--- config.mk ---
export PLATFORM = asap7
export DESIGN_NAME = ttt_game_ctrl_flat
export DESIGN_NICKNAME = d
export VERILOG_FILES = /design/src/rtl/ttt_pkg.sv /design/src/rtl/ttt_game_ctrl_if.sv /design/src/rtl/ttt_turn_timer.sv /design/src/rtl/ttt_game_ctrl.sv /design/src/flat_wrapper.sv
export SDC_FILE = /design/constraint.sdc
export NUM_CORES = 1
export LEC_CHECK = 0
export BUFFER_PORTS_ARGS = -buffer_cell BUFx2_ASAP7_75t_R
export CORE_MARGIN = 3
export CORE_UTILIZATION = 40
export CORNER = TC
export CTS_BUF_LIST = BUFx8_ASAP7_75t_R BUFx16f_ASAP7_75t_R
export CTS_CLUSTER_SIZE = 10
export DETAILED_ROUTE_END_ITERATION = 6
export GPL_TIMING_DRIVEN = 0
export HOLD_SLACK_MARGIN = 8.0
export PLACE_DENSITY_LB_ADDON = 0.3
export SYNTH_ARGS = -nofsm -noshare
export SYNTH_HDL_FRONTEND = slang
export SYNTH_SLANG_ARGS = --single-unit
--- constraint.sdc ---
# times in ps, capacitances in fF
create_clock -name clk -period 380 [get_ports clk]
set_clock_uncertainty 10 [all_clocks]
set_input_delay 57 -clock clk [delete_from_list [all_inputs] [get_ports clk]]
set_output_delay 57 -clock clk [all_outputs]
set_load 5 [all_outputs]
--- src/rtl/ttt_pkg.sv ---
// Shared types and constants for the tic-tac-toe game controller.
// Cell n of the board is bit n of ain/bin.
package ttt_pkg;

  localparam int unsigned CELLS = 9;
  localparam int unsigned POS_W = 4;
  localparam int unsigned LINES = 8;
  localparam int unsigned CNT_W = 4;

  localparam logic [CELLS-1:0] FULL_BOARD = 9'h1FF;
  localparam logic [POS_W-1:0] LAST_CELL  = 4'd8;

  typedef enum logic [1:0] {
    PLAY_A = 2'd0,
    PLAY_B = 2'd1,
    CHECK  = 2'd2,
    DONE   = 2'd3
  } state_e;

  typedef enum logic [1:0] {
    W_NONE = 2'b00,
    W_A    = 2'b01,
    W_B    = 2'b10,
    W_DRAW = 2'b11
  } winner_e;

  // One-hot mask of a cell; out-of-range positions map to an empty mask.
  function automatic logic [CELLS-1:0] cell_mask(input logic [POS_W-1:0] pos);
    return (pos <= LAST_CELL) ? (CELLS'(1) << pos) : '0;
  endfunction

endpackage

--- src/rtl/ttt_game_ctrl_if.sv ---
// Move handshake between the input stage (master) and the game controller (slave).
interface ttt_game_ctrl_if;

  logic                       new_game;
  logic                       move_valid;
  logic [ttt_pkg::POS_W-1:0]  move_pos;
  logic                       move_ready;

  modport master (
    output new_game,
    output move_valid,
    output move_pos,
    input  move_ready
  );

  modport slave (
    input  new_game,
    input  move_valid,
    input  move_pos,
    output move_ready
  );

endinterface

--- src/rtl/ttt_turn_timer.sv ---
// Per-turn idle counter; expired flags the last allowed idle cycle.
// A TIMEOUT_CYCLES of zero never expires.
module ttt_turn_timer #(
  parameter int unsigned TIMEOUT_CYCLES = 0,
  parameter int unsigned TMR_W          = 16
) (
  input  logic clk,
  input  logic rst_n,
  input  logic clear,
  input  logic enable,
  output logic expired
);

  logic [TMR_W-1:0] count;

  always_ff @(posedge clk or negedge rst_n) begin
    if (!rst_n) begin
      count <= '0;
    end else if (clear) begin
      count <= '0;
    end else if (enable) begin
      count <= count + TMR_W'(1);
    end
  end

  assign expired = (TIMEOUT_CYCLES != 0) &&
                   (count == TMR_W'(TIMEOUT_CYCLES - 1));

endmodule

--- src/rtl/ttt_game_ctrl.sv ---
// Tic-tac-toe game controller: owns the board, alternates turns, judges the
// result from an external DetectWinner, and forfeits a player on turn timeout.
module ttt_game_ctrl
  import ttt_pkg::*;
#(
  parameter int unsigned FIRST_PLAYER   = 0,
  parameter int unsigned TIMEOUT_CYCLES = 0,
  parameter int unsigned TMR_W          = 16
) (
  input  logic                clk,
  input  logic                rst_n,
  ttt_game_ctrl_if.slave      bus,
  input  logic [LINES-1:0]    win_line,
  output logic [CELLS-1:0]    ain,
  output logic [CELLS-1:0]    bin,
  output logic                turn,
  output logic                illegal,
  output logic                game_over,
  output logic [1:0]          winner,
  output logic [LINES-1:0]    win_line_q,
  output logic [CNT_W-1:0]    move_cnt
);

  localparam state_e START_STATE = (FIRST_PLAYER != 0) ? PLAY_B : PLAY_A;
  localparam logic   START_TURN  = (FIRST_PLAYER != 0);

  state_e            state_q, state_d;
  logic [CELLS-1:0]  ain_d, bin_d;
  logic [CNT_W-1:0]  cnt_d;
  logic [1:0]        winner_d;
  logic [LINES-1:0]  wlq_d;
  logic              illegal_d;
  logic              last_q, last_d;

  logic              in_play;
  logic              mover_b;
  logic              move_hs;
  logic              move_legal;
  logic              tmr_clear;
  logic              tmr_expired;
  logic [CELLS-1:0]  occupied;
  logic [CELLS-1:0]  pos_mask;

  assign in_play    = (state_q == PLAY_A) || (state_q == PLAY_B);
  assign mover_b    = (state_q == PLAY_B);
  assign move_hs    = in_play && bus.move_valid;
  assign occupied   = ain | bin;
  assign pos_mask   = cell_mask(bus.move_pos);
  assign move_legal = (bus.move_pos <= LAST_CELL) && ((occupied & pos_mask) == '0);

  ttt_turn_timer #(
    .TIMEOUT_CYCLES (TIMEOUT_CYCLES),
    .TMR_W          (TMR_W)
  ) u_timer (
    .clk     (clk),
    .rst_n   (rst_n),
    .clear   (tmr_clear),
    .enable  (in_play),
    .expired (tmr_expired)
  );

  always_ff @(posedge clk or negedge rst_n) begin
    if (!rst_n) begin
      state_q <= START_STATE;
    end else begin
      state_q <= state_d;
    end
  end

  // Next state and board/result updates; new_game overrides everything.
  always_comb begin
    state_d   = state_q;
    ain_d     = ain;
    bin_d     = bin;
    cnt_d     = move_cnt;
    winner_d  = winner;
    wlq_d     = win_line_q;
    last_d    = last_q;
    illegal_d = 1'b0;
    tmr_clear = !in_play;

    if (bus.new_game) begin
      state_d   = START_STATE;
      ain_d     = '0;
      bin_d     = '0;
      cnt_d     = '0;
      winner_d  = W_NONE;
      wlq_d     = '0;
      last_d    = 1'b0;
      tmr_clear = 1'b1;
    end else begin
      unique case (state_q)
        PLAY_A, PLAY_B: begin
          if (move_hs && move_legal) begin
            if (mover_b) begin
              bin_d = bin | pos_mask;
            end else begin
              ain_d = ain | pos_mask;
            end
            cnt_d     = move_cnt + CNT_W'(1);
            last_d    = mover_b;
            tmr_clear = 1'b1;
            state_d   = CHECK;
          end else begin
            illegal_d = move_hs;
            // Illegal attempts keep the clock running toward forfeit.
            if (tmr_expired) begin
              state_d  = DONE;
              winner_d = mover_b ? W_A : W_B;
              wlq_d    = '0;
            end
          end
        end
        CHECK: begin
          if (win_line != '0) begin
            state_d  = DONE;
            winner_d = last_q ? W_B : W_A;
            wlq_d    = win_line;
          end else if (occupied == FULL_BOARD) begin
            state_d  = DONE;
            winner_d = W_DRAW;
          end else begin
            state_d  = last_q ? PLAY_A : PLAY_B;
          end
        end
        DONE: begin
          state_d = DONE;
        end
        default: begin
          state_d = START_STATE;
        end
      endcase
    end
  end

  // Registered outputs, decoded from the next state where they reflect it.
  always_ff @(posedge clk or negedge rst_n) begin
    if (!rst_n) begin
      ain            <= '0;
      bin            <= '0;
      move_cnt       <= '0;
      winner         <= W_NONE;
      win_line_q     <= '0;
      illegal        <= 1'b0;
      last_q         <= 1'b0;
      game_over      <= 1'b0;
      turn           <= START_TURN;
      bus.move_ready <= 1'b1;
    end else begin
      ain            <= ain_d;
      bin            <= bin_d;
      move_cnt       <= cnt_d;
      winner         <= winner_d;
      win_line_q     <= wlq_d;
      illegal        <= illegal_d;
      last_q         <= last_d;
      game_over      <= (state_d == DONE);
      bus.move_ready <= (state_d == PLAY_A) || (state_d == PLAY_B);
      if (state_d == PLAY_A) begin
        turn <= 1'b0;
      end else if (state_d == PLAY_B) begin
        turn <= 1'b1;
      end
    end
  end

  a_board_disjoint: assert property (@(posedge clk) disable iff (!rst_n) (ain & bin) == '0);

endmodule

--- src/flat_wrapper.sv ---
// flat-port wrapper written by rule: the top's interface ports become plain ports
module ttt_game_ctrl_flat import ttt_pkg::*;
#(
  parameter int unsigned FIRST_PLAYER   = 0,
  parameter int unsigned TIMEOUT_CYCLES = 0,
  parameter int unsigned TMR_W          = 16
)
  (clk, rst_n, win_line, ain, bin, turn, illegal, game_over, winner, win_line_q, move_cnt, bus_new_game, bus_move_valid, bus_move_pos, bus_move_ready);
  ttt_game_ctrl_if bus_i ();
  input  logic clk;
  input  logic rst_n;
  input  logic [LINES-1:0] win_line;
  output logic [CELLS-1:0] ain;
  output logic [CELLS-1:0] bin;
  output logic turn;
  output logic illegal;
  output logic game_over;
  output logic [1:0] winner;
  output logic [LINES-1:0] win_line_q;
  output logic [CNT_W-1:0] move_cnt;
  input wire logic [$bits(bus_i.new_game)-1:0] bus_new_game;
  input wire logic [$bits(bus_i.move_valid)-1:0] bus_move_valid;
  input wire logic [$bits(bus_i.move_pos)-1:0] bus_move_pos;
  output wire logic [$bits(bus_i.move_ready)-1:0] bus_move_ready;
  assign bus_i.new_game = bus_new_game;
  assign bus_i.move_valid = bus_move_valid;
  assign bus_i.move_pos = bus_move_pos;
  assign bus_move_ready = bus_i.move_ready;
  ttt_game_ctrl #(.FIRST_PLAYER(FIRST_PLAYER), .TIMEOUT_CYCLES(TIMEOUT_CYCLES), .TMR_W(TMR_W)) u_core (.clk(clk), .rst_n(rst_n), .bus(bus_i), .win_line(win_line), .ain(ain), .bin(bin), .turn(turn), .illegal(illegal), .game_over(game_over), .winner(winner), .win_line_q(win_line_q), .move_cnt(move_cnt));
endmodule
Yosys cells after proc, flatten, opt, wreduce, memory -nomap -nowiden
Cells that the tools add are included.
{"block": "totals", "register_bits": 39, "in_bits": 16, "out_inout_bits": 36, "wordCells": 81}
{"block": "classes", "shifts": 1, "eq_ne": 7, "magnitude_cmp": 1, "muxes": 34, "reduce_logical": 22, "bitwise_logic": 4, "n_addsub": 1}
{"operator": "2-to-1 mux 9 bit", "count": 9}
{"operator": "OR 9 bit", "count": 3}
{"operator": "2-to-1 mux 8 bit", "count": 3}
{"operator": "2-to-1 mux 2 bit", "count": 9}
{"operator": "2-to-1 mux 4 bit", "count": 3}
{"operator": "nonzero test 2 bit", "count": 6}
{"operator": "AND 9 bit", "count": 1}
{"operator": "== test 9 bit, second input constant", "count": 1}
{"operator": "logical NOT 9 bit", "count": 1}
{"operator": "2-to-1 mux 1 bit", "count": 9}
{"operator": "left shift 1 x 4 -> 9 bit, first input constant", "count": 1}
{"operator": "nonzero test 8 bit", "count": 1}
{"operator": "== test 2 bit, second input constant", "count": 3}
{"operator": "one-hot mux 2 bit (3 select lines)", "count": 1}
{"operator": "AND reduction 2 bit", "count": 3}
{"operator": "AND reduction 3 bit", "count": 2}
{"operator": "adder 4 x 1 -> 4 bit, second input constant", "count": 1}
{"operator": "== test 2 x 1 -> 1 bit, second input constant", "count": 2}
{"operator": "<= comparator 4 bit, second input constant", "count": 1}
{"operator": "logical NOT 2 bit", "count": 2}
{"operator": "logical AND 1 bit", "count": 3}
{"operator": "nonzero test 3 bit", "count": 1}
{"operator": "logical OR 1 bit", "count": 2}
{"operator": "inequality test 2 bit, second input constant", "count": 1}
{"operator": "OR reduction 2 bit", "count": 1}

Logic depth before layout (Yosys ltp)
Gate-level depths: netlist (run 1).
{"block": "depth", "word_depth": 12, "ltp_mapped": 7, "mapped_depth_nobuf": 6}

Hierarchy
A second synthesis (run 1) with hierarchy kept.
{"block": "unflattened", "cells_unflattened": 234, "area_unflattened_um2": 32.047}
{"module": "ttt_game_ctrl", "area_per_inst_um2": 31.930, "seq_area_each_um2": 14.784, "cells_each": 232, "instances": 1}
{"module": "ttt_turn_timer", "area_per_inst_um2": 0.117, "seq_area_each_um2": 0.000, "cells_each": 2, "instances": 1}

Least setup slack after synthesis (run 1)
Ideal clock, no wire load.
{"block": "synth_path", "path_type": "input to register", "startpoint": "input bus_move_pos[2]", "endpoint": "register u_core.move_cnt[3]", "path_stages": 7, "required_time_ps": 348.7, "path_buffers": 1, "arrival_ps": 277.6, "setup_time_ps": 21.3, "setup_slack_ps": 71.1, "path_cell_list": "BUFx6f -> OR3x1 -> OAI21x1 -> AND5x2 -> AND5x2 -> XNOR2x2 -> NOR2x2"}
{"block": "synth_between", "elab_chain_cells": 8, "elab_cells_between_ends": 9, "classes_between": "order compare: 1; shift: 1; mux: 1; bitwise: 1; reduce/logical: 5"}
{"item": "start, declared", "line_no": "flat_wrapper.sv:23", "rtl": "input wire logic [$bits(bus_i.move_pos)-1:0] bus_move_pos;"}
{"item": "<= comparator 4 bit or left shift 1 x 4 -> 9 bit (tied branches)", "line_no": "ttt_pkg.sv:29, ttt_game_ctrl.sv:49"}
{"item": "2-to-1 mux 9 bit", "line_no": "ttt_pkg.sv:29", "rtl": "return (pos <= LAST_CELL) ? (CELLS'(1) << pos) : '0;"}
{"item": "AND 9 bit", "line_no": "ttt_game_ctrl.sv:49", "rtl": "assign move_legal = (bus.move_pos <= LAST_CELL) && ((occupied & pos_mask) == '0);"}
{"item": "logical NOT 9 bit", "line_no": "ttt_game_ctrl.sv:49"}
{"item": "logical AND 1 bit (*)", "line_no": "ttt_game_ctrl.sv:49"}
{"item": "logical AND 1 bit (*)", "line_no": "ttt_game_ctrl.sv:94", "rtl": "if (move_hs && move_legal) begin"}
{"item": "nonzero test 2 bit (no source line) (*)"}
{"item": "AND reduction 2 bit (no source line) (*)"}
{"item": "end signal, assigned", "line_no": "ttt_game_ctrl.sv:152", "rtl": "move_cnt <= cnt_d;"}
{"item": "end, declared", "line_no": "ttt_game_ctrl.sv:21", "rtl": "output logic [CNT_W-1:0] move_cnt"}
Mark *: on every way between the ends. The rest lies on a longest branch, timed or not.
A chain may end at the register's enable or synchronous reset.

Worst setup path after layout (run 1)
{"block": "layout_path", "startpoint": "register u_core.bin[6]", "endpoint": "register u_core.ain[0]"}
{"block": "layout_between", "elab_chain_cells": 7}
{"item": "start, declared", "line_no": "ttt_game_ctrl.sv:15", "rtl": "output logic [CELLS-1:0] bin,"}
{"item": "start signal, assigned", "line_no": "ttt_game_ctrl.sv:151", "rtl": "bin <= bin_d;"}
{"item": "OR 9 bit", "line_no": "ttt_game_ctrl.sv:47", "rtl": "assign occupied = ain | bin;"}
{"item": "AND 9 bit", "line_no": "ttt_game_ctrl.sv:49"}
{"item": "logical NOT 9 bit", "line_no": "ttt_game_ctrl.sv:49"}
{"item": "logical AND 1 bit", "line_no": "ttt_game_ctrl.sv:49"}
{"item": "logical AND 1 bit", "line_no": "ttt_game_ctrl.sv:94"}
{"item": "nonzero test 2 bit (no source line)"}
{"item": "AND reduction 3 bit (no source line)"}
{"item": "end signal, assigned", "line_no": "ttt_game_ctrl.sv:150", "rtl": "ain <= ain_d;"}
{"item": "end, declared", "line_no": "ttt_game_ctrl.sv:14", "rtl": "output logic [CELLS-1:0] ain,"}
No other way between the ends.

==> results by group, run 1 <==
Global routing
  • Final global-route overflow total: 0
  • Vias in the first global route: 2133
  • GRT Total Usage: 4.18%
  • Largest net degree at the start of global routing: 40
  • First-pass GRT wire length: 1150 um

Layout
  • Ant. Diodes: 0
  • Fin util: 53.2%
  • Design area: 39.0 um^2
  • Share of cells above drive strength 1: 32.6%
  • Area Overhead vs Synth: 26.3%
  • Non-Filler Instances: 372
  • Final #Nets: 325

STA
  • Setup TNS: 0 ps
  • Worst slew pin tran: 178 ps
  • Min cycle time layout: 321 ps
  • Hold Vio Cnt, Final: 0
  • Final period util: 84.4%
  • Max Freq: 3120 MHz
  • Hold slack final: 24.5 ps
  • RSZ-0062 raised after global routing: false
  • Final Max Tran Viols: 0
  • Setup Viol. Count Final: 0
  • Max-slew headroom: 44.3%
  • Final worst setup slack: 59.2 ps

Floorplanning
  • DIE HEIGHT: 14.8 um
  • Row count: 31
  • Initial Util: 42.2%
  • Core ar.: 73.2 um^2
  • Die extent in x: 14.8 um
  • Die Area: 219 um^2
  • Number of I/O pins: 52

Synthesis
  • Area contributors post-synth: DFFASRHQNx1 (48%), INVx1 (6.7%), AND2x2 (4.3%)
  • Asr flop ratio synth: 100%
  • Cells after Synth: 215
  • Unique masters post-synth: 32
  • YS warnings: 1
  • Post-synthesis register bit count: 39
  • Synth Cell Area: 30.9 um^2
  • Top cells by count, synth: INVx1 (47), DFFASRHQNx1 (39), AND2x2 (15), AO21x1 (12)
  • Synthesized area per cell: 0.144 um^2
  • Seq/Total Area, Yosys: 47.9%
  • Most used DFF post-synth: DFFASRHQNx1
  • Post-synth top area cell: DFFASRHQNx1
  • Most frequent cell after synthesis: INVx1
  • Share of the synthesized area in the top cell type: 47.9%

Clock tree
  • CTS resizes: 0
  • TritonCTS Buffers: 5
  • CTS tree: built
  • Hold_buf cts: 0
  • Insertion delay to the later sink of the worst-skew pair: 49 ps
  • Clock slew at the register clock pins of the worst setup and hold paths: 16 ps
  • Number of H-tree levels: 2
  • Clk sink count: 39
  • Root buffer cell: BUFx8
  • Post-CTS setup buffers: 0
  • CTS max path bufs: 2

Route
  • Final ANT Viol Nets: 0
  • Drt via density: 6.28
  • Post-DR wirelength/cell: 2.04 um
  • DR iter-0 viols: 41
  • TritonRoute pass-1 iters: 3
  • WL final: 759 um
  • Via Count: 2336
  • # DRC: 0

Place
  • PortBufs: 49
  • Cells after DPL: 364
  • GP Congestion: 0.527
  • Post-Place Cell Area: 37.9 um^2
  • HPWL Detailed: 611 um
  • Dpl ws: 37.3 ps

Critical path
  • RR Startpoint: u_core.bin[6]
  • Required @ worst endpoint: 414 ps
  • Worst setup path category: reg2reg
  • R2r endpoint: u_core.ain[0]
  • CP Max Fanout: 9
  • Crit. End Element: flip-flop
  • R2R setup slack: 59 ps
  • Worst setup SP type: flip-flop
  • WP data arrival: 355 ps
  • R2R depth: 6

Power and ir drop
  • Total power: 0.233 mW
  • Pleak: 27.4 nW
  • Peak VDD IR: 1580 uV
  • Power per Cell Area: 5980 mW/mm^2

Min path
  • Hold_sp: win_line[1]
  • Hold Crit Depth: 2
  • Path category of the worst min-delay check: in2reg
  • Worst Hold Path EP: u_core.win_line_q[1]

Job
  • MaxCap Viol Count: 0

Outcome
  • Run status: completed
## registers in the layout, summed over array words and instances, names as in the netlist
| register | cells |
|---|---|
| u_core.ain | 9 |
| u_core.bin | 9 |
| u_core.bus.move_ready | 1 |
| u_core.game_over | 1 |
| u_core.illegal | 1 |
| u_core.last_q | 1 |
| u_core.move_cnt | 4 |
| u_core.state_q | 2 |
| u_core.turn | 1 |
| u_core.win_line_q | 8 |
| u_core.winner | 2 |
## metal layers
metal  track usage (%)  vias up  share of wire [%]  routed length (um)
M1                   -      881                  -                   -
M7                   0        -                  0                   0
M4                2.83       39                 14                 109
M5                1.67        0                6.2                  47
M3                7.93      151                 46                 350
M6                   0        0                  0                   0
M2                8.09     1265                 33                 251
## area by class of cell
| cell class | instances | area [um^2] |
|---|---|---|
| buffer | 8 | 0.816 |
| clock buffer | 5 | 0.875 |
| clock inverter | 3 | 0.190 |
| fill | 433 | 34.2 |
| inverter | 48 | 2.11 |
| multi-input combinational | 119 | 13.1 |
| sequential | 39 | 14.8 |
| tap | 62 | 1.81 |
| tie | 39 | 1.71 |
| timing repair buffer | 49 | 3.57 |
## critical path, stage by stage (launching register included)
cell         delay [ps]
DFFASRHQNx1          71
AND2x2               30
OR5x1                49
AND5x2               41
NAND2x2              38
NOR3x2               34
AO32x1               40
## cells by family after synthesis
family / count (synthesis) / share of synthesized area, %
compound gates: 44 / 15.5
xor+xnor: 2 / 1.04
buf+inv: 56 / 9.49
flops: 39 / 47.9
other cells: 1 / 0.142
simple gates: 73 / 25.9
## how the worst max path moves through the flow
stage                                from                 end  slack (ps)  cells past startpoint
final                       u_core.bin[6]       u_core.ain[0]          59                      6
after global routing        u_core.bin[6]       u_core.ain[0]          54                      6
after CTS                   u_core.bin[6]       u_core.ain[5]          60                      6
after detailed placement  bus_move_pos[0]  u_core.move_cnt[3]          37                      8
after global placement    bus_move_pos[0]  u_core.move_cnt[3]          38                      8
after floorplan           bus_move_pos[2]  u_core.move_cnt[3]          71                      7
## layout by cell type, fill, tap and decap left out, types with 6 or more instances in the layout
cell / synthesis / routed
DFFASRHQNx1: 39 / 39
NAND2x1: 8 / 8
AND3x1: 9 / 9
AND2x2: 15 / 15
AOI21x1: 6 / 6
OR5x1: 9 / 9
AO21x1: 12 / 12
TIEHIx1: 1 / 39
INVx1: 47 / 48
OR4x1: 6 / 6
AO32x1: 9 / 9
OA21x2: 7 / 7
BUFx2: 4 / 53
## power by group
part	internal [mW]	switching [mW]
clock network	0.0474	0.0429
logic	0.0191	0.0372
registers	0.0818	0.00453
total	0.148	0.0847
Power figures use the tool's default switching activity.
==> inputs of run 2 (changes only) <==
- clock period: 380 -> 320 ps (I/O delays scaled with it)
==> run 2 against run 1 <==
  * Worst setup slack got worse by 53 ps
  * Utilization increased by 0.24 points
  * First-iteration DRC count unchanged
  * Worst hold slack got worse by 9.0 ps
  * Combinational power increased by 20%
  * Global-route usage unchanged
==> results by group, run 2 (same netlist as run 1, synthesis figures left out) <==
Floorplanning
  • Die Area: 219 um^2 (unchanged)
  • Row count: 31 (unchanged)
  • Initial Util: 42.2% (unchanged)
  • DIE HEIGHT: 14.8 um (unchanged)
  • Core ar.: 73.2 um^2 (unchanged)
  • Number of I/O pins: 52 (unchanged)
  • Die extent in x: 14.8 um (unchanged)

Clock tree
  • CTS max path bufs: 2 (unchanged)
  • CTS resizes: 0 (unchanged)
  • Root buffer cell: BUFx8 (unchanged)
  • Insertion delay to the later sink of the worst-skew pair: 49 ps (about the same)
  • CTS tree: built (unchanged)
  • Clk sink count: 39 (unchanged)
  • Clock slew at the register clock pins of the worst setup and hold paths: 16 ps (about the same)
  • Hold_buf cts: 0 (unchanged)
  • Number of H-tree levels: 2 (unchanged)
  • Post-CTS setup buffers: 0 (unchanged)
  • TritonCTS Buffers: 5 (unchanged)

Power and ir drop
  • Internal power: 0.177 mW (was 0.148 mW)
  • Pleak: 27.7 nW (was 27.4 nW)
  • Power per Cell Area: 7090 mW/mm^2 (was 5980 mW/mm^2)
  • Peak VDD IR: 1880 uV (was 1580 uV)
  • Switching part of the total: 36.3% (about the same)
  • Sequential power share: 36.9% (was 37.0%)
  • Clk pwr share: 38.6% (was 38.8%)
  • P_sw: 0.101 mW (was 0.0847 mW)
  • Combinational share of power: 24.5% (was 24.2%)

Layout
  • Fin util: 53.5% (was 53.2%)
  • Most frequent cells in the layout: BUFx2 (53), INVx1 (48), DFFASRHQNx1 (39), TIEHIx1 (39), AND2x2 (15) (unchanged)
  • Final #Nets: 327 (was 325)
  • Ant. Diodes: 0 (unchanged)
  • Footprint of the multi-input gates: 13.1 um^2 (unchanged)
  • Register Area: 14.8 um^2 (unchanged)
  • Non-Filler Instances: 374 (was 372)
  • Top flop regs: u_core.ain (9), u_core.bin (9), u_core.win_line_q (8) (unchanged)
  • Share of cells above drive strength 1: 33.0% (was 32.6%)
  • Fillers: 433 (unchanged)
  • Area Overhead vs Synth: 26.8% (was 26.3%)
  • Commonest non-fill, non-tap cell in the layout: BUFx2 (unchanged)

STA
  • Hold slack final: 15.5 ps (was 24.5 ps)
  • Worst slew pin tran: 178 ps (about the same)
  • Final period util: 98.2% (was 84.4%)
  • Min cycle time layout: 314 ps (was 321 ps)
  • Max-slew headroom: 44.4% (was 44.3%)
  • Setup Viol. Count Final: 0 (unchanged)
  • Max Freq: 3180 MHz (was 3120 MHz)
  • Hold Vio Cnt, Final: 0 (unchanged)
  • RSZ-0062 raised after global routing: false (unchanged)
  • Final Max Tran Viols: 0 (unchanged)

Critical path
  • Worst-path cell chain: AND2x2 > OR5x1 > AND5x2 > NAND2x2 > BUFx3 > OAI21x1 > OA211x2 (was AND2x2 > OR5x1 > AND5x2 > NAND2x2 > NOR3x2 > AO32x1)
  • Worst setup SP type: flip-flop (unchanged)
  • R2r endpoint: u_core.move_cnt[1] (was u_core.ain[0])
  • CP Max Fanout: 8 (was 9)
  • Required @ worst endpoint: 352 ps (was 414 ps)
  • Slowest CP cell: DFFASRHQNx1 (unchanged)
  • RR Startpoint: u_core.bin[4] (was u_core.bin[6])
  • Crit. End Element: flip-flop (unchanged)
  • Top delay family on crit path: simple AND/OR/NAND/NOR gates (unchanged)
  • R2R setup slack: 6 ps (was 59 ps)
  • Slowest stage delay, CP: 71 ps (about the same)
  • R2R depth: 7 (was 6)
  • Critical path buffers and inverters: 1 (was 0)
  • WP data arrival: 347 ps (was 355 ps)
  • Worst setup path category: reg2reg (unchanged)

Route
  • Via Count: 2329 (was 2336)
  • Final ANT Viol Nets: 0 (unchanged)
  • Post-DR wirelength/cell: 2.03 um (was 2.04 um)
  • TritonRoute pass-1 iters: 2 (was 3)
  • WL final: 761 um (was 759 um)
  • # DRC: 0 (unchanged)
  • DR iter-0 viols: 41 (unchanged)
  • Drt via density: 6.23 (was 6.28)
  • DR WL M3: 351 um (was 350 um)
  • M4 WL: 110 um (was 109 um)
  • DRT M2 WL: 252 um (was 251 um)

Global routing
  • Final global-route overflow total: 0 (unchanged)
  • First-pass GRT wire length: 1150 um (unchanged)
  • Vias in the first global route: 2133 (unchanged)
  • GRT Total Usage: 4.18% (unchanged)
  • Largest net degree at the start of global routing: 40 (unchanged)

Place
  • Cells after DPL: 364 (unchanged)
  • GP Congestion: 0.527 (unchanged)
  • HPWL Detailed: 611 um (unchanged)
  • PortBufs: 49 (unchanged)

Min path
  • Hold Crit Depth: 2 (unchanged)
  • Path category of the worst min-delay check: in2reg (unchanged)
  • Worst Hold Path EP: u_core.win_line_q[1] (unchanged)
  • Hold_sp: win_line[1] (unchanged)

Outcome
  • Run status: completed (unchanged)

Job
  • MaxCap Viol Count: 0 (unchanged)
-- run 2: stage by stage --
step	cell area (um^2)	TNS (ps)	power, mW	setup slack (ps)
finish	39.1	0	0.277	5.78
global route	39.1	0	0.288	0.241
global placement	37.9	-58.4	0.172	-13.4
CTS	39.0	0	0.279	0.471
detailed placement	37.9	-74.7	0.172	-13.7
floorplan	32.5	0	0.153	20.1
-- run 2: power groups by stage --
stage	clock network [mW]	logic (mW)	registers (mW)
6_report	0.107	0.0678	0.103
5_1_grt	0.113	0.0718	0.103
4_1_cts	0.109	0.0676	0.103
3_5_place_dp	0	0.0675	0.105
3_3_place_gp	0	0.0671	0.105
2_1_floorplan	0	0.0494	0.104
-- run 2: routing by layer --
metal  vias up  share of wire [%]  track usage (%)
M1         885                  -                -
M2        1259                 33             8.09
M3         150                 46             7.93
M4          35                 14             2.83
M5           0                6.2             1.67
M6           0                  0                0
M7           -                  0                0
-- run 2: cell type report --
| cell class | instances | share of cell area, % |
|---|---|---|
| buffer | 8 | 2.09 |
| clock buffer | 5 | 2.23 |
| clock inverter | 3 | 0.484 |
| inverter | 48 | 5.40 |
| multi-input combinational | 119 | 33.5 |
| sequential | 39 | 37.8 |
| tap | 62 | 4.62 |
| tie | 39 | 4.36 |
| timing repair buffer | 51 | 9.57 |
-- run 2: how the worst max path moves through the flow --
stage | startpoint | endpoint | depth (start not counted)
after floorplan | bus_move_pos[2] | u_core.move_cnt[3] | 7
after global placement | bus_move_pos[0] | u_core.move_cnt[3] | 8
after detailed placement | bus_move_pos[0] | u_core.move_cnt[3] | 8
after CTS | u_core.bin[6] | u_core.ain[5] | 6
after global routing | u_core.bin[2] | u_core.ain[0] | 6
final | u_core.bin[4] | u_core.move_cnt[1] | 7
==> inputs of run 3 (changes only) <==
- ABC_AREA: unset -> 1
- clock period: 320 -> 290 ps (I/O delays scaled with it)
==> run 3 against run 2 <==
  * Worst setup slack gained 0.77 ps
  * Power grew 35%
  * Sequential power grew 21%
  * First-iteration DRC count grew 130%
  * Area after synthesis grew 25%
  * Critical endpoint is now u_core.state_q[1]
==> results by group, run 3 <==
STA
  • Worst slew pin tran: 176 ps (was 178 ps)
  • Min cycle time layout: 283 ps (was 314 ps)
  • RSZ-0062 raised after global routing: false (unchanged)
  • Hold Vio Cnt, Final: 0 (unchanged)
  • Setup TNS: 0 ps (unchanged)
  • Max-slew headroom: 44.9% (was 44.4%)
  • Final period util: 97.7% (was 98.2%)
  • Max Freq: 3530 MHz (was 3180 MHz)
  • Setup Viol. Count Final: 0 (unchanged)
  • Final Max Tran Viols: 0 (unchanged)

Route
  • TritonRoute pass-1 iters: 4 (was 2)
  • DR iter-0 viols: 94 (was 41)
  • Post-DR wirelength/cell: 1.84 um (was 2.03 um)
  • # DRC: 0 (unchanged)
  • Via Count: 2599 (was 2329)
  • WL final: 826 um (was 761 um)
  • Final ANT Viol Nets: 0 (unchanged)
  • Drt via density: 5.79 (was 6.23)

Layout
  • Most frequent cells in the layout: BUFx2 (55), INVx1 (46), DFFASRHQNx1 (39), TIEHIx1 (39), NAND2x1 (26) (was BUFx2 (53), INVx1 (48), DFFASRHQNx1 (39), TIEHIx1 (39), AND2x2 (15))
  • Share of cells above drive strength 1: 34.6% (was 33.0%)
  • Area Overhead vs Synth: 24.8% (was 26.8%)
  • Non-Filler Instances: 449 (was 374)
  • Commonest non-fill, non-tap cell in the layout: BUFx2 (unchanged)
  • Top flop regs: u_core.ain (9), u_core.bin (9), u_core.win_line_q (8) (unchanged)
  • Final #Nets: 394 (was 327)
  • Fillers: 506 (was 433)
  • Ant. Diodes: 0 (unchanged)

Outcome
  • Run status: completed (unchanged)

Global routing
  • First-pass GRT wire length: 1270 um (was 1150 um)
  • Vias in the first global route: 2418 (was 2133)
  • Final global-route overflow total: 0 (unchanged)
  • Largest net degree at the start of global routing: 40 (unchanged)
  • GRT Total Usage: 4.04% (was 4.18%)

Synthesis
  • Post-synthesis register bit count: 39 (unchanged)
  • Synth Cell Area: 38.4 um^2 (was 30.9 um^2)
  • Most frequent cell after synthesis: INVx1 (unchanged)
  • Synthesized area per cell: 0.141 um^2 (was 0.144 um^2)
  • Post-synth top area cell: DFFASRHQNx1 (unchanged)
  • Seq/Total Area, Yosys: 38.5% (was 47.9%)
  • Most used DFF post-synth: DFFASRHQNx1 (unchanged)
  • Unique masters post-synth: 29 (was 32)
  • Asr flop ratio synth: 100% (unchanged)
  • Cells after Synth: 273 (was 215)
  • Top cells by count, synth: INVx1 (47), DFFASRHQNx1 (39), NAND2x1 (26), NAND3x1 (22), NOR2x1 (18) (was INVx1 (47), DFFASRHQNx1 (39), AND2x2 (15), AO21x1 (12))
  • YS warnings: 1 (unchanged)
  • Area contributors post-synth: DFFASRHQNx1 (38%), NAND3x1 (9.2%), NAND2x1 (5.9%) (was DFFASRHQNx1 (48%), INVx1 (6.7%), AND2x2 (4.3%))
  • Share of the synthesized area in the top cell type: 38.5% (was 47.9%)

Critical path
  • WP data arrival: 303 ps (was 347 ps)
  • Crit. End Element: flip-flop (unchanged)
  • Worst setup SP type: flip-flop (unchanged)
  • Required @ worst endpoint: 309 ps (was 352 ps)
  • Worst setup path category: reg2reg (unchanged)
  • CP Max Fanout: 3 (was 8)

Floorplanning
  • Row count: 35 (was 31)
  • Number of I/O pins: 52 (unchanged)
  • Core ar.: 92.4 um^2 (was 73.2 um^2)
  • Die extent in x: 15.8 um (was 14.8 um)
  • Die Area: 250 um^2 (was 219 um^2)
  • Initial Util: 41.6% (was 42.2%)
  • DIE HEIGHT: 15.8 um (was 14.8 um)

Clock tree
  • Clk sink count: 39 (unchanged)
  • Root buffer cell: BUFx8 (unchanged)
  • Number of H-tree levels: 2 (unchanged)
  • CTS max path bufs: 2 (unchanged)
  • Clock slew at the register clock pins of the worst setup and hold paths: 17 ps (was 16 ps)
  • CTS tree: built (unchanged)
  • TritonCTS Buffers: 5 (unchanged)
  • Insertion delay to the later sink of the worst-skew pair: 49 ps (about the same)

Power and ir drop
  • Pleak: 35.3 nW (was 27.7 nW)
  • Power per Cell Area: 7820 mW/mm^2 (was 7090 mW/mm^2)
  • Peak VDD IR: 2290 uV (was 1880 uV)

Min path
  • Path category of the worst min-delay check: in2async (was in2reg)

Place
  • Cells after DPL: 430 (was 364)
  • GP Congestion: 0.527 (about the same)
  • PortBufs: 49 (unchanged)
  • HPWL Detailed: 648 um (was 611 um)

Job
  • MaxCap Viol Count: 0 (unchanged)
[run 3: cell count changes in the layout (fill, tap and decap cells not counted), moves of 6 or more]
cell	previous run	this run
AO32x1	9	0
AOI21x1	6	14
NOR2x1	5	18
NAND3x1	1	22
AND2x2	15	9
OAI21x1	3	16
INVx2	1	7
OA21x2	7	14
BUFx3	3	10
OR5x1	9	0
NAND2x1	8	26
[run 3: final timing paths]
| check | startpoint | slack (ps) | to | depth (start not counted) |
|---|---|---|---|---|
| min | rst_n | 13 | u_core.win_line_q[3] | 1 |
| min in group clk | win_line[3] | 18 | u_core.win_line_q[3] | 3 |
| max | u_core.bin[2] | 7 | u_core.state_q[1] | 8 |
| min reg2reg | u_core.winner[0] | 48 | u_core.winner[0] | 1 |
| max in group asynchronous | rst_n | 178 | u_core.bus.move_ready | 1 |
| max reg2reg | u_core.bin[2] | 7 | u_core.state_q[1] | 8 |
[run 3: cell families (layout without fill, tap and decap cells)]
| logic type | Yosys count | in the layout | share of synthesized area, % |
|---|---|---|---|
| AOI/OAI and AO/OA | 56 | 56 | 16.0 |
| xor gates and xnor gates | 3 | 3 | 1.25 |
| buffers and inverters | 64 | 132 | 9.29 |
| DFF | 39 | 39 | 38.5 |
| and+or+nand+nor | 110 | 110 | 34.9 |
| other | 1 | 39 | 0.114 |
[run 3: metrics by stage]
stage               utilization [%]  cell area (um^2)  setup WS, ps  power, mW  hold slack, ps
finish                         51.9              48.0          6.55      0.375            12.8
global route                   51.9              48.0         0.138      0.391            17.1
CTS                            51.4              47.5          2.23      0.378            16.4
detailed placement             49.5              45.7         -46.0      0.252            49.5
global placement               49.5              45.7         -44.3      0.251            48.9
floorplan                         -              40.1         -8.36      0.223            6.83
[run 3: area by class of cell]
type,count,area (um^2),share of cell area (%)
Timing Repair Buffer,60,4.71,9.81
Tie cell,39,1.71,3.56
Inverter,53,2.43,5.07
Buffer,11,1.17,2.43
Clock inverter,3,0.233,0.486
Multi-Input combinational cell,169,20.0,41.8
Sequential cell,39,14.8,30.8
Tap cell,70,2.04,4.25
Clock buffer,5,0.875,1.82
[run 3: report_power, final]
group          leakage, nW  switching (mW)  total (mW)  internal (mW)
clock                 1.45          0.0600       0.123         0.0630
sequential            5.88         0.00761       0.125          0.117
combinational         27.9          0.0855       0.128         0.0420
[run 3: layer usage]
layer | wire length (um) | GRT usage (%) | vias to the layer above
M3 | 370 | 7.55 | 120
M6 | 0 | 0 | 0
M7 | 0 | 0 | -
M4 | 78 | 2.05 | 43
M2 | 327 | 8.61 | 1413
M5 | 50 | 1.55 | 0
M1 | - | - | 1023
[run 3: critical path, cell delays in order, from the launching register on]
cell and delay [ps]:
DFFASRHQNx1 72, NAND2x1 26, AND2x2 25, AND2x2 20
AND3x1 29, OA21x2 24, BUFx2 21, INVx1 17
NAND2x2 19
[run 3: repair_timing]
action                                 in CTS  in global routing
setup endpoints to repair                  14                 13
hold buffers                                0                  0
endpoints found under the hold margin       0                  0
setup buffers                               6                  5
gates resized for setup                     0                  2
pin swaps                                   3                  3
